## src/rtl/rv_pkg.sv

```systemverilog
`default_nettype none
// +-------------------------------------------------------------------+
// | rv_pkg : shared widths, NOP encoding and fetch entry type          |
// | Rev 1.0                                                            |
// +-------------------------------------------------------------------+
package rv_pkg;

  localparam int XLEN   = 32;
  localparam int INST_W = 32;
  localparam logic [INST_W-1:0] NOP_INST = 32'h0000_0013;

  typedef struct packed {
    logic [XLEN-1:0]   pc;
    logic [INST_W-1:0] inst;
  } fetch_entry_t;

endpackage
`default_nettype wire

```

## src/rtl/fetch_fifo.sv

```systemverilog
`default_nettype none
// +-------------------------------------------------------------------+
// | fetch_fifo : synchronous prefetch FIFO, flush beats push/pop       |
// | Rev 1.0                                                            |
// +-------------------------------------------------------------------+
module fetch_fifo
  import rv_pkg::*;
#(
  parameter int DEPTH = 2
) (
  input  logic         clk,
  input  logic         rst,
  input  logic         flush_i,
  input  logic         push_i,
  input  fetch_entry_t entry_i,
  input  logic         pop_i,
  output logic         full_o,
  output logic         empty_o,
  output fetch_entry_t head_o
);

  localparam int PW = (DEPTH > 1) ? $clog2(DEPTH) : 1;

  fetch_entry_t   mem_q [DEPTH];
  logic [PW-1:0]  rd_ptr_q, rd_ptr_d;
  logic [PW-1:0]  wr_ptr_q, wr_ptr_d;
  logic [PW:0]    count_q,  count_d;
  logic           do_push, do_pop;

  assign full_o  = (count_q == (PW+1)'(DEPTH));
  assign empty_o = (count_q == '0);
  assign head_o  = mem_q[rd_ptr_q];

  assign do_pop  = pop_i & ~empty_o & ~flush_i;
  assign do_push = push_i & ~flush_i & (~full_o | do_pop);

  always_comb begin
    rd_ptr_d = rd_ptr_q;
    wr_ptr_d = wr_ptr_q;
    count_d  = count_q;
    if (flush_i) begin
      rd_ptr_d = '0;
      wr_ptr_d = '0;
      count_d  = '0;
    end else begin
      if (do_push) wr_ptr_d = wr_ptr_q + PW'(1);
      if (do_pop)  rd_ptr_d = rd_ptr_q + PW'(1);
      case ({do_push, do_pop})
        2'b10:   count_d = count_q + (PW+1)'(1);
        2'b01:   count_d = count_q - (PW+1)'(1);
        default: count_d = count_q;
      endcase
    end
  end

  always_ff @(posedge clk) begin
    if (rst) begin
      rd_ptr_q <= '0;
      wr_ptr_q <= '0;
      count_q  <= '0;
    end else begin
      rd_ptr_q <= rd_ptr_d;
      wr_ptr_q <= wr_ptr_d;
      count_q  <= count_d;
    end
  end

  // Storage needs no reset: empty_o masks stale contents.
  always_ff @(posedge clk) begin
    if (!rst && do_push) mem_q[wr_ptr_q] <= entry_i;
  end

endmodule
`default_nettype wire

```

## src/rtl/ifu_fetch.sv

```systemverilog
`default_nettype none
// +-------------------------------------------------------------------+
// | ifu_fetch : PC owner, sequential fetch into prefetch FIFO, redirect|
// | Rev 1.0                                                            |
// +-------------------------------------------------------------------+
module ifu_fetch
  import rv_pkg::*;
#(
  parameter logic [31:0] RESET_PC = 32'h0000_0000,
  parameter int          DEPTH    = 2,
  parameter int          XLEN     = 32
) (
  input  logic            clk,
  input  logic            rst,
  output logic [XLEN-1:0] o_imem_addr,
  input  logic [XLEN-1:0] i_imem_data,
  input  logic            i_redirect_valid,
  input  logic [XLEN-1:0] i_redirect_pc,
  output logic            o_inst_valid,
  output logic [XLEN-1:0] o_inst,
  output logic [XLEN-1:0] o_inst_pc,
  input  logic            i_inst_ready
);

  localparam logic [XLEN-1:0] ALIGN_MASK = ~XLEN'(3);

  logic [XLEN-1:0] pc_q, pc_d;
  logic            push, pop, fifo_full, fifo_empty;
  fetch_entry_t    head, entry;

  assign o_imem_addr = pc_q & ALIGN_MASK;

  assign pop  = o_inst_valid & i_inst_ready & ~i_redirect_valid;
  assign push = ~i_redirect_valid & (~fifo_full | pop);

  assign entry.pc   = o_imem_addr;
  assign entry.inst = i_imem_data;

  always_comb begin
    pc_d = pc_q;
    if (i_redirect_valid) pc_d = i_redirect_pc & ALIGN_MASK;
    else if (push)        pc_d = o_imem_addr + XLEN'(4);
  end

  always_ff @(posedge clk) begin
    if (rst) pc_q <= RESET_PC & ALIGN_MASK;
    else     pc_q <= pc_d;
  end

  fetch_fifo #(
    .DEPTH (DEPTH)
  ) u_fifo (
    .clk     (clk),
    .rst     (rst),
    .flush_i (i_redirect_valid),
    .push_i  (push),
    .entry_i (entry),
    .pop_i   (pop),
    .full_o  (fifo_full),
    .empty_o (fifo_empty),
    .head_o  (head)
  );

  // Idle outputs read as a harmless NOP at pc 0 so decode never sees stale data.
  assign o_inst_valid = ~fifo_empty;
  assign o_inst       = o_inst_valid ? head.inst : NOP_INST;
  assign o_inst_pc    = o_inst_valid ? head.pc   : '0;

endmodule
`default_nettype wire

```

## config.mk

```make
export PLATFORM = ihp-sg13g2
export DESIGN_NAME = ifu_fetch
export DESIGN_NICKNAME = d
export VERILOG_FILES = /design/src/rtl/rv_pkg.sv /design/src/rtl/fetch_fifo.sv /design/src/rtl/ifu_fetch.sv
export SDC_FILE = /design/constraint.sdc
export NUM_CORES = 1
export LEC_CHECK = 0
export ABC_AREA = 1
export BUFFER_PORTS_ARGS = -buffer_cell sg13g2_buf_2
export CAP_MARGIN = 20
export CORE_MARGIN = 20
export CORE_UTILIZATION = 45
export CTS_CLUSTER_SIZE = 7
export DETAILED_ROUTE_END_ITERATION = 10
export PLACE_DENSITY = 0.69
export REMOVE_ABC_BUFFERS = 1
export SETUP_SLACK_MARGIN = 0.1
export SYNTH_ARGS = -nofsm -noshare
export SYNTH_HDL_FRONTEND = slang
export SYNTH_HIERARCHICAL = 1
export SYNTH_SLANG_ARGS = --single-unit
export TNS_END_PERCENT = 30
```

## constraint.sdc

```tcl
create_clock -name clk -period 2.5 [get_ports clk]
set_clock_uncertainty 0.15 [all_clocks]
set_input_delay 0.75 -clock clk [delete_from_list [all_inputs] [get_ports clk]]
set_output_delay 0.75 -clock clk [all_outputs]
set_load 0.05 [all_outputs]
```

After elaboration in Yosys (flattened, before gate mapping)
Memory sizes are Yosys's and may differ from the RTL's. A register that Yosys moved wholly into a read port is not among the register bits.
Index checks and enable logic that the tools add are counted.
Operators by class
  equal/unequal tests: 3
  add/sub/neg operators: 5
  reduce and logical (&&, ||, !) cells: 6
  bitwise operators: 12
  muxes and demuxes: 9
Operators by type and width (number)
  two-way mux 32 bit: 4
  adder 32 x 3 -> 32 bit, second input constant: 1
  AND 1 bit: 7
  == test 2 bit, second input constant: 2
  two-way mux 1 bit: 4
  case mux 2 bit (2 select lines): 1
  nonzero test 2 bit: 2
  inverter 1 bit: 3
  adder 1 bit, second input constant: 2
  adder 2 x 1 -> 2 bit, second input constant: 1
  == test 2 x 1 -> 1 bit, second input constant: 1
  zero test 2 bit: 1
  bitwise OR 1 bit: 2
  OR reduction 2 bit: 1
  subtractor 2 x 1 -> 2 bit, second input constant: 1
  logical AND 1 bit: 1
  zero test 1 bit: 1
Storage, ports and cells
  memory bits (writable): 124
  register bits: 36
  memories: 1
  bits of input ports: 68
Memory list
  u_fifo.mem_q: depth 2, bits a word 62, rd ports 1, clocked after Yosys merged registers in 1, wr ports 1, line fetch_fifo.sv:24  | fetch_entry_t mem_q [DEPTH];

Depth between registers and ports, before layout
Gate-level depths: netlist (run 1).
  depth in word-level cells: 11
  mapped depth: 16
  gate-level depth less buffers: 16

By module
Netlist (run 1), hierarchy kept.
Modules (own cells, without submodules)
  fetch_fifo: area each 11913.4 µm², instances 1, cells each 591
  ifu_fetch: area each 3880.2 µm², instances 1, cells each 303

Worst setup path before layout (run 1)
No wires, ideal clock.
  path type: flip-flop to flip-flop
  start: reg pc_q[3]
  end: reg pc_q[29]
  data arrival time: 2.180 ns
  library setup time: 0.124 ns
  slack: 0.046 ns
  clock period less this slack: 2.454 ns
  required time: 2.226 ns
  stages on the path, launching flop included: 17
  cell sequence: dfrbpq_1 -> nand2_2 -> nor2_2 -> nand4_1 -> nor3_2 -> nand4_1 -> nor3_2 -> nand4_1 -> nor3_2 -> nand4_1 -> nor3_2 -> nand2_2 -> inv_2 -> nand3_1 -> nand2_1 -> nand2_2 -> a21oi_2
On the way
  longest elaborated chain between the ends: 3
Ends and longest elaborated chain
  start: declaration: line ifu_fetch.sv:27  | logic [XLEN-1:0] pc_q, pc_d;
  start signal: assignment: line ifu_fetch.sv:46  | if (rst) pc_q <= RESET_PC & ALIGN_MASK;
  start signal: assignment: line ifu_fetch.sv:47  | else pc_q <= pc_d;
  adder 32 x 3 -> 32 bit: line ifu_fetch.sv:42  | else if (push) pc_d = o_imem_addr + XLEN'(4);
  two-way mux 32 bit: line ifu_fetch.sv:42
  two-way mux 32 bit: line ifu_fetch.sv:41  | if (i_redirect_valid) pc_d = i_redirect_pc & ALIGN_MASK;
Every way passes these cells. The select of a mux whose other input is x is not followed.
A chain may end at the register's enable or synchronous reset.

Worst setup path after layout (run 1)
  start: reg pc_q[2]
  end: reg pc_q[28]
The elaborated chain is that of the path after synthesis.

==> metrics.yaml, run 1 <==
clock_network:
  insertion_delay_ps: 370
  clock_path_buffers: 3
  path_clk_slew_ps: 30
  cts_buffers: 49
  cts_hold_buf: 0
  cts_root_buf: "buf_8"
  cts_sinks: 163
  htreeDepth: 5
  cts_tree: "built"
setup_path:
  required_ps: 2590
  worst_setup_path_start_kind: "flip-flop"
  reg2reg_depth: 17
  crit_arrival_ps: 2490
  crit_path_max_fanout: 4
  r2r-end: "pc_q[28]"
  worstSetupPathType: "flip-flop to flip-flop"
  r2r_start: "pc_q[2]"
  r2r_setup_slack_ps: 100
  worstSetupEndpointType: "flip-flop"
finish:
  final_area_um2: 19600
  fin_util_pct: 57.9
  drive_gt1_share_pct: 26.9
  nNetsFinal: 1389
  diodes: 0
  area.growth.synth_to_final_pct: 24.1
  final_cells: 1322
global_routing:
  grt_pass1_wl_um: 46600
  first_global_vias: 7219
  grt_start_max_net_pins: 17
  grt_usage_pct: 7.74
  antenna_found_initial: 0
  gr-total-overflow: 0
placed_design:
  gp_congestion: 0.545
  post_dp_cell_area_um2: 18000
  port_buffers: 160
  hpwl_um: 23700
  placed_cells: 1259
synthesis:
  yosysSeqAreaShare_pct: 50.6
  yosys_warnings: 4
  ys_types: 33
  synthTopCellsByArea: "dfrbpq_1 (51%), o21ai_1 (8.3%), nand2_2 (8.0%)"
  syn_inst: 894
  synth_flop_cell: "dfrbpq_1"
  synth.most_common_cell: "dfrbpq_1"
  avgSynthCellArea_um2: 17.7
  synth_top_area_share_pct: 50.6
  synth_top_area_cell: "dfrbpq_1"
  synthTopCellsByCount: "dfrbpq_1 (163), o21ai_1 (145), nand2_2 (116)"
  synth_seq_cells: 163
  syn-cell-area_um2: 15800
detailed_routing:
  drtPass1Iterations: 4
  wl_metal2_um: 16000
  wirelength_um: 30200
  wl_metal4_um: 259
  ant_nets: 0
  highest_layer: "Metal4"
  vias: 6719
  via_per_inst: 5.08
  drt_iter0_drc: 212
  post_drt_wl_per_cell_um: 22.8
  drc_errors: 0
  wl_metal3_um: 13900
die:
  die_w_um: 227
  ioPinCount: 165
  die_height_um: 227
  core_area_um2: 33900
  die-area_um2: 51700
  start_util_pct: 46.6
  nWellTaps: 0
  core.rowCount: 48
power_and_ir_drop:
  leakagePower_nw: 1000
  ir_drop_mv: 8.74
  powerDensity_nw_per_um2: 394
timing:
  whs_ps: 135
  slew_violations: 0
  final-hold-violation-count: 0
  setup_viol: 0
  max_slew.worst_pin.slew_ps: 290
  period_share_pct: 95.9
  rsz0062_at_grt: "true"
  max_freq_ghz: 0.417
  min_period_ps: 2400
  drv_fanout: 1
  maxSlewHeadroom_pct: 88.5
  tns_ps: 0
flow_run:
  maxCapViolations: 0
run_status:
  status: "complete, but fails checks"
  violations: "max-fanout violations"
worst_hold_path:
  whs_endpoint: "u_fifo/mem_q[0][43]"
  min_from: "u_fifo/mem_q[0][43]"
  whs_path_depth: 2
  hold_path_class: "flip-flop to flip-flop"
-- where the power goes --
part / internal (mW) / switching [mW] / total, mW
Clock: 1.90 / 0.855 / 2.75
Combinational: 0.389 / 0.430 / 0.819
Sequential: 4.00 / 0.154 / 4.16
-- final cells by class --
cell class / count / area, um^2
sequential: 163 / 7990
multi-input combinational: 568 / 6010
inverter: 101 / 552
clock buffer: 49 / 1500
fill: 1870 / 14300
tie: 167 / 1210
clock inverter: 3 / 16.3
timing repair buffer: 271 / 2320
-- repair_timing --
item / in CTS / in global routing
endpoints found under the setup margin: 35 / 38
pin swaps: 0 / 10
resized for setup: 2 / 10
setup buffers: 2 / 9
-- critical path, stage by stage (launching register included) --
cell,delay (ps)
dfrbpq_2,200
nand2_2,60
nor2_2,80
nand4_1,150
nor3_2,140
nand4_1,110
buf_2,110
nor3_2,110
nand4_1,180
nor3_2,150
nand4_1,160
nor3_2,180
nand2_2,120
inv_2,60
nand2_2,60
nand2b_2,40
nand3_1,120
a21oi_2,100
-- metal layers --
metal / vias up / track usage [%]
Metal1: 3752 / -
Metal3: 53 / 12.9
Metal5: - / 0
Metal4: 0 / 0
Metal2: 2914 / 18.7
-- stage by stage --
| stage | total power, mW | setup WS, ps |
|---|---|---|
| global placement | 4.98 | 85.6 |
| finish | 7.73 | 102 |
| floorplan | 4.77 | -3160 |
| detailed placement | 5.00 | 27.3 |
| CTS | 7.77 | 108 |
| global route | 8.00 | -78.7 |
-- how the worst max path moves through the flow --
| stage | startpoint | end | slack, ps | cells after the start |
|---|---|---|---|---|
| 2_1_floorplan | i_redirect_valid | u_fifo/mem_q[0][0] | -3160 | 5 |
| 3_3_place_gp | pc_q[2] | pc_q[29] | 90 | 16 |
| 3_5_place_dp | pc_q[2] | pc_q[28] | 30 | 16 |
| 4_1_cts | u_fifo/count_q[0] | o_inst[17] | 110 | 6 |
| 5_1_grt | pc_q[5] | pc_q[28] | -80 | 17 |
| 6_report | pc_q[2] | pc_q[28] | 100 | 17 |
-- cell usage in the layout, fill, tap and decap left out --
cell type	instances
nand3b_1	4
a21oi_1	27
a22oi_1	21
a221oi_1	7
nand2b_1	7
nor4_1	1
inv_1	103
nand2_2	117
a21o_1	2
nor3_1	1
nor2_2	4
dfrbpq_1	160
tielo	4
nand3_1	17
nand2_1	38
nor2_1	29
a21oi_2	2
and2_1	3
buf_16	16
o21ai_1	145
nor2b_2	1
inv_2	1
buf_4	5
dfrbpq_2	3
buf_2	167
nor2b_1	65
buf_1	98
xnor2_1	2
nand2b_2	1
nor3_2	5
mux2_1	64
buf_8	34
nand4_1	5
tiehi	163
-- registers in the layout (all words and copies together) (netlist names), named ones only --
register         flops
pc_q                30
u_fifo/count_q       2
u_fifo/mem_q       128
u_fifo/rd_ptr_q      1
u_fifo/wr_ptr_q      1
-- kinds of logic (layout without fill, tap and decap cells) --
family | after synthesis | in the layout | synth area share [%]
simple gates | 298 | 298 | 18.1
compound gates | 204 | 204 | 12.3
flops | 163 | 163 | 50.6
buf+inv | 160 | 424 | 11.4
mux | 64 | 64 | 7.35
other cells | 3 | 167 | 0.138
xor+xnor | 2 | 2 | 0.184
Note: power is estimated with default switching activity, not from simulation.
==> inputs of run 2 (changes only) <==
--- a/config.mk
+++ b/config.mk
@@ -5,14 +5,14 @@
 export SDC_FILE = /design/constraint.sdc
 export NUM_CORES = 1
 export LEC_CHECK = 0
-export ABC_AREA = 1
+export ABC_AREA = 0
 export BUFFER_PORTS_ARGS = -buffer_cell sg13g2_buf_2
 export CAP_MARGIN = 20
 export CORE_MARGIN = 20
 export CORE_UTILIZATION = 45
 export CTS_CLUSTER_SIZE = 7
 export DETAILED_ROUTE_END_ITERATION = 10
-export PLACE_DENSITY = 0.69
+export PLACE_DENSITY = 0.7
 export REMOVE_ABC_BUFFERS = 1
 export SETUP_SLACK_MARGIN = 0.1
 export SYNTH_ARGS = -nofsm -noshare
==> run 2 against run 1 <==
Against the previous run: the flow still finishes with violations (max-fanout violations); final area is 3.9% lower; combinational power fell by 0.9%; core utilization up 0.56 points; highest routed layer unchanged; cell count is 20% lower; flip-flop and latch count did not move; clock power is essentially flat; setup slack better by 110 ps; routed wire length down 6.8%; synthesized cell count is 26% lower.
==> metrics.yaml, run 2 <==
finish:
  diodes: 0
  fin_util_pct: 58.4
  drive_gt1_share_pct: 23.4
  nNetsFinal: 1127
  area.growth.synth_to_final_pct: 26.9
  multi_input_area_um2: 6010
  top_regs: "u_fifo/mem_q x128, pc_q x30, u_fifo/count_q x2"
  largest-register: "u_fifo/mem_q"
  seq_area_um2: 7990
  largest_register_ffs: 128
  layout_common_cells: "mux2_1 (187), buf_2 (172), tiehi (163), dfrbpq_1 (162), nor2b_1 (63)"
  layout_commonest_cell: "mux2_1"
  n_fill_cell: 1674
timing:
  setup_viol: 0
  final-hold-violation-count: 0
  rsz0062_at_grt: "true"
  period_share_pct: 91.4
  max_freq_ghz: 0.438
  slew_violations: 0
  whs_ps: 163
  timing.final.ws_setup_ps: 216
  min_period_ps: 2280
  max_slew.worst_pin.slew_ps: 307
  maxSlewHeadroom_pct: 87.8
  drv_fanout: 1
detailed_routing:
  post_drt_wl_per_cell_um: 26.5
  wl_metal4_um: 250
  ant_nets: 0
  vias: 5515
  drc_errors: 0
  drtPass1Iterations: 4
  wl_metal3_um: 13400
  wl_metal2_um: 14500
  wirelength_um: 28100
  via_per_inst: 5.20
  drt_iter0_drc: 176
setup_path:
  crit_arrival_ps: 1380
  reg2reg_depth: 8
  r2r-end: "u_fifo/mem_q[1][10]"
  cp_cell_sequence: "buf_2 > buf_1 > mux2_1 > or2_1 > buf_2"
  cp_common_cell: "buf_2"
  r2r_setup_slack_ps: 490
  worst_setup_path_start_kind: "flip-flop"
  worstSetupEndpointType: "output pin"
  required_ps: 1600
  r2r_start: "u_fifo/count_q[1]"
  worstSetupPathType: "flip-flop to output pin"
  crit_path_max_fanout: 8
  slowest_delay_ps: 270
  critPathSlowestCell: "dfrbpq_2"
synthesis:
  synth_seq_cells: 163
  yosysSeqAreaShare_pct: 53.8
  avgSynthCellArea_um2: 22.5
  syn_inst: 661
  synth_top_area_share_pct: 53.8
  synth_top_area_cell: "dfrbpq_1"
  synthTopCellsByArea: "dfrbpq_1 (54%), mux2_1 (23%), nor2b_1 (3.8%)"
  synth.most_common_cell: "mux2_1"
  synth_flop_cell: "dfrbpq_1"
  syn-cell-area_um2: 14800
  ys_types: 32
  yosys_warnings: 4
  synthTopCellsByCount: "mux2_1 (187), dfrbpq_1 (163), nor2b_1 (63)"
clock_network:
  cts_root_buf: "buf_8"
  cts_sinks: 163
  htreeDepth: 5
  cts_buffers: 49
  insertion_delay_ps: 370
  path_clk_slew_ps: 20
  cts_hold_buf: 0
  cts_setup_buffers: 0
  cts_tree: "built"
  clock_path_buffers: 3
die:
  ioPinCount: 165
  die_height_um: 222
  die-area_um2: 49100
  nWellTaps: 0
  die_w_um: 222
  core.rowCount: 47
  core_area_um2: 32200
  start_util_pct: 46.1
placed_design:
  gp_congestion: 0.538
  hpwl_um: 21700
  port_buffers: 160
  dp_slack_ps: 120
power_and_ir_drop:
  leakagePower_nw: 965
  powerDensity_nw_per_um2: 413
  ir_drop_mv: 4.82
  totalPowerFinal_mw: 7.77
flow_run:
  maxCapViolations: 0
global_routing:
  grt_pass1_wl_um: 42500
  first_global_vias: 6127
  antenna_found_initial: 0
  grt_usage_pct: 7.66
  gr-total-overflow: 0
  grt_start_max_net_pins: 17
worst_hold_path:
  min_from: "u_fifo/mem_q[0][24]"
  whs_path_depth: 1
  whs_endpoint: "u_fifo/mem_q[0][24]"
  hold_path_class: "flip-flop to flip-flop"
run_status:
  violations: "max-fanout violations"
  status: "complete, but fails checks"
run 2: metrics by stage:
| step | instance area, um^2 | TNS [ps] | cells |
|---|---|---|---|
| floorplan | 15300 | -194090 | 782 |
| global placement | 17300 | 0 | 1008 |
| detailed placement | 17300 | 0 | 1008 |
| CTS | 18800 | 0 | 1060 |
| global route | 18800 | 0 | 1060 |
| finish | 18800 | 0 | 1060 |
run 2: timing repair:
action                     in CTS  in global routing
gates resized for setup         2                  5
gates cloned                    0                  0
setup endpoints to repair      32                 30
run 2: cell families after synthesis:
group	synth area share, %
other	0.147
buffers and inverters	5.62
flip-flops	53.8
AO/OA/AOI/OAI	4.16
multiplexers	23.5
AND/OR/NAND/NOR	10.2
XOR/XNOR	2.54
run 2: area by class of cell:
type,instances,share of cell area [%]
Tie cell,169,6.51
Inverter,12,0.347
Clock buffer,49,7.99
Clock inverter,3,0.0867
Timing Repair Buffer,226,10.8
Multi-Input combinational cell,438,31.9
Sequential cell,163,42.4
run 2: how the worst max path moves through the flow:
| stage | from | end | slack, ps | depth (start not counted) |
|---|---|---|---|---|
| 2_1_floorplan | u_fifo/count_q[1] | u_fifo/mem_q[1][0] | -1410 | 6 |
| 3_3_place_gp | i_inst_ready | u_fifo/mem_q[1][10] | 130 | 8 |
| 5_1_grt | flip-flop | o_inst[21] | 100 | 5 |
| 6_report | flip-flop | o_inst[1] | 220 | 5 |
| 4_1_cts | u_fifo/count_q[1] | o_inst[30] | 120 | 6 |
| 3_5_place_dp | i_inst_ready | u_fifo/mem_q[1][47] | 120 | 8 |
run 2: critical path: cells and delay by family, from the launching register on:
family                 cells  cell delay [ps]
flip-flops                 1              270
AND/OR/NAND/NOR            1              110
multiplexers               1              200
buffers and inverters      3              450
run 2: power by group:
group / switching [mW] / total (mW) / internal (mW)
logic: 0.356 / 0.812 / 0.456
registers: 0.155 / 4.22 / 4.06
clock network: 0.842 / 2.74 / 1.90
run 2: routing by layer:
metal | GRT usage [%] | vias up | share of wire, %
Metal4 | 0 | 0 | 0.89
Metal5 | 0 | - | 0
Metal1 | - | 3071 | -
Metal3 | 13.3 | 40 | 48
Metal2 | 17.8 | 2404 | 52
==> inputs of run 3 (changes only) <==
--- a/config.mk
+++ b/config.mk
@@ -13,6 +13,7 @@
 export CTS_CLUSTER_SIZE = 7
 export DETAILED_ROUTE_END_ITERATION = 10
 export PLACE_DENSITY = 0.7
+export RECOVER_POWER = 25
 export REMOVE_ABC_BUFFERS = 1
 export SETUP_SLACK_MARGIN = 0.1
 export SYNTH_ARGS = -nofsm -noshare
==> run 3 against run 2 <==
Against the previous run: the flow still finishes with violations (max-fanout violations); power about the same; hold slack hardly changed; critical path type unchanged; final area shrank 0.80%; count of clock-buffer cells in the layout stayed put; register-to-register slack got worse by 60 ps; critical endpoint unchanged.
==> metrics.yaml, run 3 (synthesis results as in run 2) <==
finish:
  diodes: 0
  top_regs: "u_fifo/mem_q x128, pc_q x30, u_fifo/count_q x2"
  area.growth.synth_to_final_pct: 25.9
  layout_common_cells: "mux2_1 (187), tiehi (163), dfrbpq_1 (162), buf_2 (143), buf_1 (75)"
  largest_register_ffs: 128
  layout_commonest_cell: "mux2_1"
  n_fill_cell: 1701
  drive_gt1_share_pct: 19.7
  largest-register: "u_fifo/mem_q"
  nNetsFinal: 1127
setup_path:
  worst_setup_path_start_kind: "flip-flop"
  crit_path_max_fanout: 8
  crit_arrival_ps: 1380
  required_ps: 1600
  worstSetupPathType: "flip-flop to output pin"
  worstSetupEndpointType: "output pin"
  r2r_start: "u_fifo/count_q[1]"
power_and_ir_drop:
  powerDensity_nw_per_um2: 416
  leakagePower_nw: 968
  ir_drop_mv: 4.82
flow_run:
  maxCapViolations: 0
placed_design:
  gp_congestion: 0.538
  hpwl_um: 21700
  dp_slack_ps: 120
  port_buffers: 160
timing:
  whs_ps: 163
  maxSlewHeadroom_pct: 87.3
  setup_viol: 0
  max_freq_ghz: 0.439
  final-hold-violation-count: 0
  timing.final.ws_setup_ps: 223
  slew_violations: 0
  max_slew.worst_pin.slew_ps: 318
  rsz0062_at_grt: "true"
  drv_fanout: 1
  period_share_pct: 91.1
  min_period_ps: 2280
die:
  die_height_um: 222
  nWellTaps: 0
  start_util_pct: 46.1
  ioPinCount: 165
  core_area_um2: 32200
  die-area_um2: 49100
  core.rowCount: 47
  die_w_um: 222
detailed_routing:
  wl_metal3_um: 13400
  vias: 5490
  post_drt_wl_per_cell_um: 26.5
  wirelength_um: 28100
  drc_errors: 0
  drt_iter0_drc: 196
  drtPass1Iterations: 4
  ant_nets: 0
  wl_metal2_um: 14500
  wl_metal4_um: 281
  via_per_inst: 5.18
run_status:
  violations: "max-fanout violations"
  status: "complete, but fails checks"
global_routing:
  grt_pass1_wl_um: 42500
  gr-total-overflow: 0
  first_global_vias: 6127
  grt_start_max_net_pins: 17
  antenna_found_initial: 0
  grt_usage_pct: 7.66
clock_network:
  cts_root_buf: "buf_8"
  path_clk_slew_ps: 20
  htreeDepth: 5
  cts_tree: "built"
  cts_buffers: 49
  insertion_delay_ps: 370
  cts_resized: 2
  clock_path_buffers: 3
  cts_sinks: 163
  cts_hold_buf: 0
  cts_setup_buffers: 0
worst_hold_path:
  hold_path_class: "flip-flop to flip-flop"
  min_from: "u_fifo/mem_q[0][24]"
==> run 3: cell count changes in the layout (fill, tap and decap cells not counted) <==
cell      before  now
a21oi_1       31   32
a21oi_2        1    0
buf_1         46   75
buf_2        172  143
nand2b_1       3    4
nand2b_2       2    1
nor4_1         6   14
nor4_2         9    1
==> run 3: final cells by class <==
class	count	area (um^2)	share of cell area, %
clock inverter	3	16.3	0.0874
clock buffer	49	1500	8.05
sequential	163	7990	42.7
inverter	12	65.3	0.350
timing repair buffer	226	1980	10.6
multi-input combinational	438	5910	31.6
tie	169	1230	6.56
==> run 3: report_power, final <==
part | switching [mW] | total, mW | internal [mW]
combinational | 0.354 | 0.804 | 0.450
sequential | 0.155 | 4.22 | 4.06
clock | 0.843 | 2.74 | 1.90
==> run 3: final timing paths <==
kind / end / slack [ps] / depth (start not counted)
setup / recovery: o_inst[1] / 220 / 5
hold / removal: u_fifo/mem_q[0][24] / 160 / 1
setup reg to reg: u_fifo/mem_q[1][10] / 430 / 8
hold reg to reg: u_fifo/mem_q[0][24] / 160 / 1
==> run 3: metal layers <==
| metal | track usage [%] | vias up | part of all wire [%] |
|---|---|---|---|
| Metal2 | 17.8 | 2394 | 51 |
| Metal5 | 0 | - | 0 |
| Metal1 | - | 3068 | - |
| Metal3 | 13.3 | 28 | 48 |
| Metal4 | 0 | 0 | 1.0 |
==> run 3: per-stage QoR <==
| stage | utilization [%] | power, mW | instance area, um^2 | std cells | TNS [ps] |
|---|---|---|---|---|---|
| finish | 58.0 | 7.77 | 18700 | 1060 | 0 |
| global route | 58.0 | 8.04 | 18700 | 1060 | 0 |
| floorplan | - | 4.83 | 15300 | 782 | -194090 |
| detailed placement | 53.7 | 5.06 | 17300 | 1008 | 0 |
| global placement | 53.7 | 5.04 | 17300 | 1008 | 0 |
| CTS | 58.4 | 7.82 | 18800 | 1060 | 0 |
==> run 3: critical path, stage by stage (launching register included) <==
cell,delay [ps]
dfrbpq_2,270
buf_2,160
buf_1,150
mux2_1,200
or2_1,110
buf_2,140
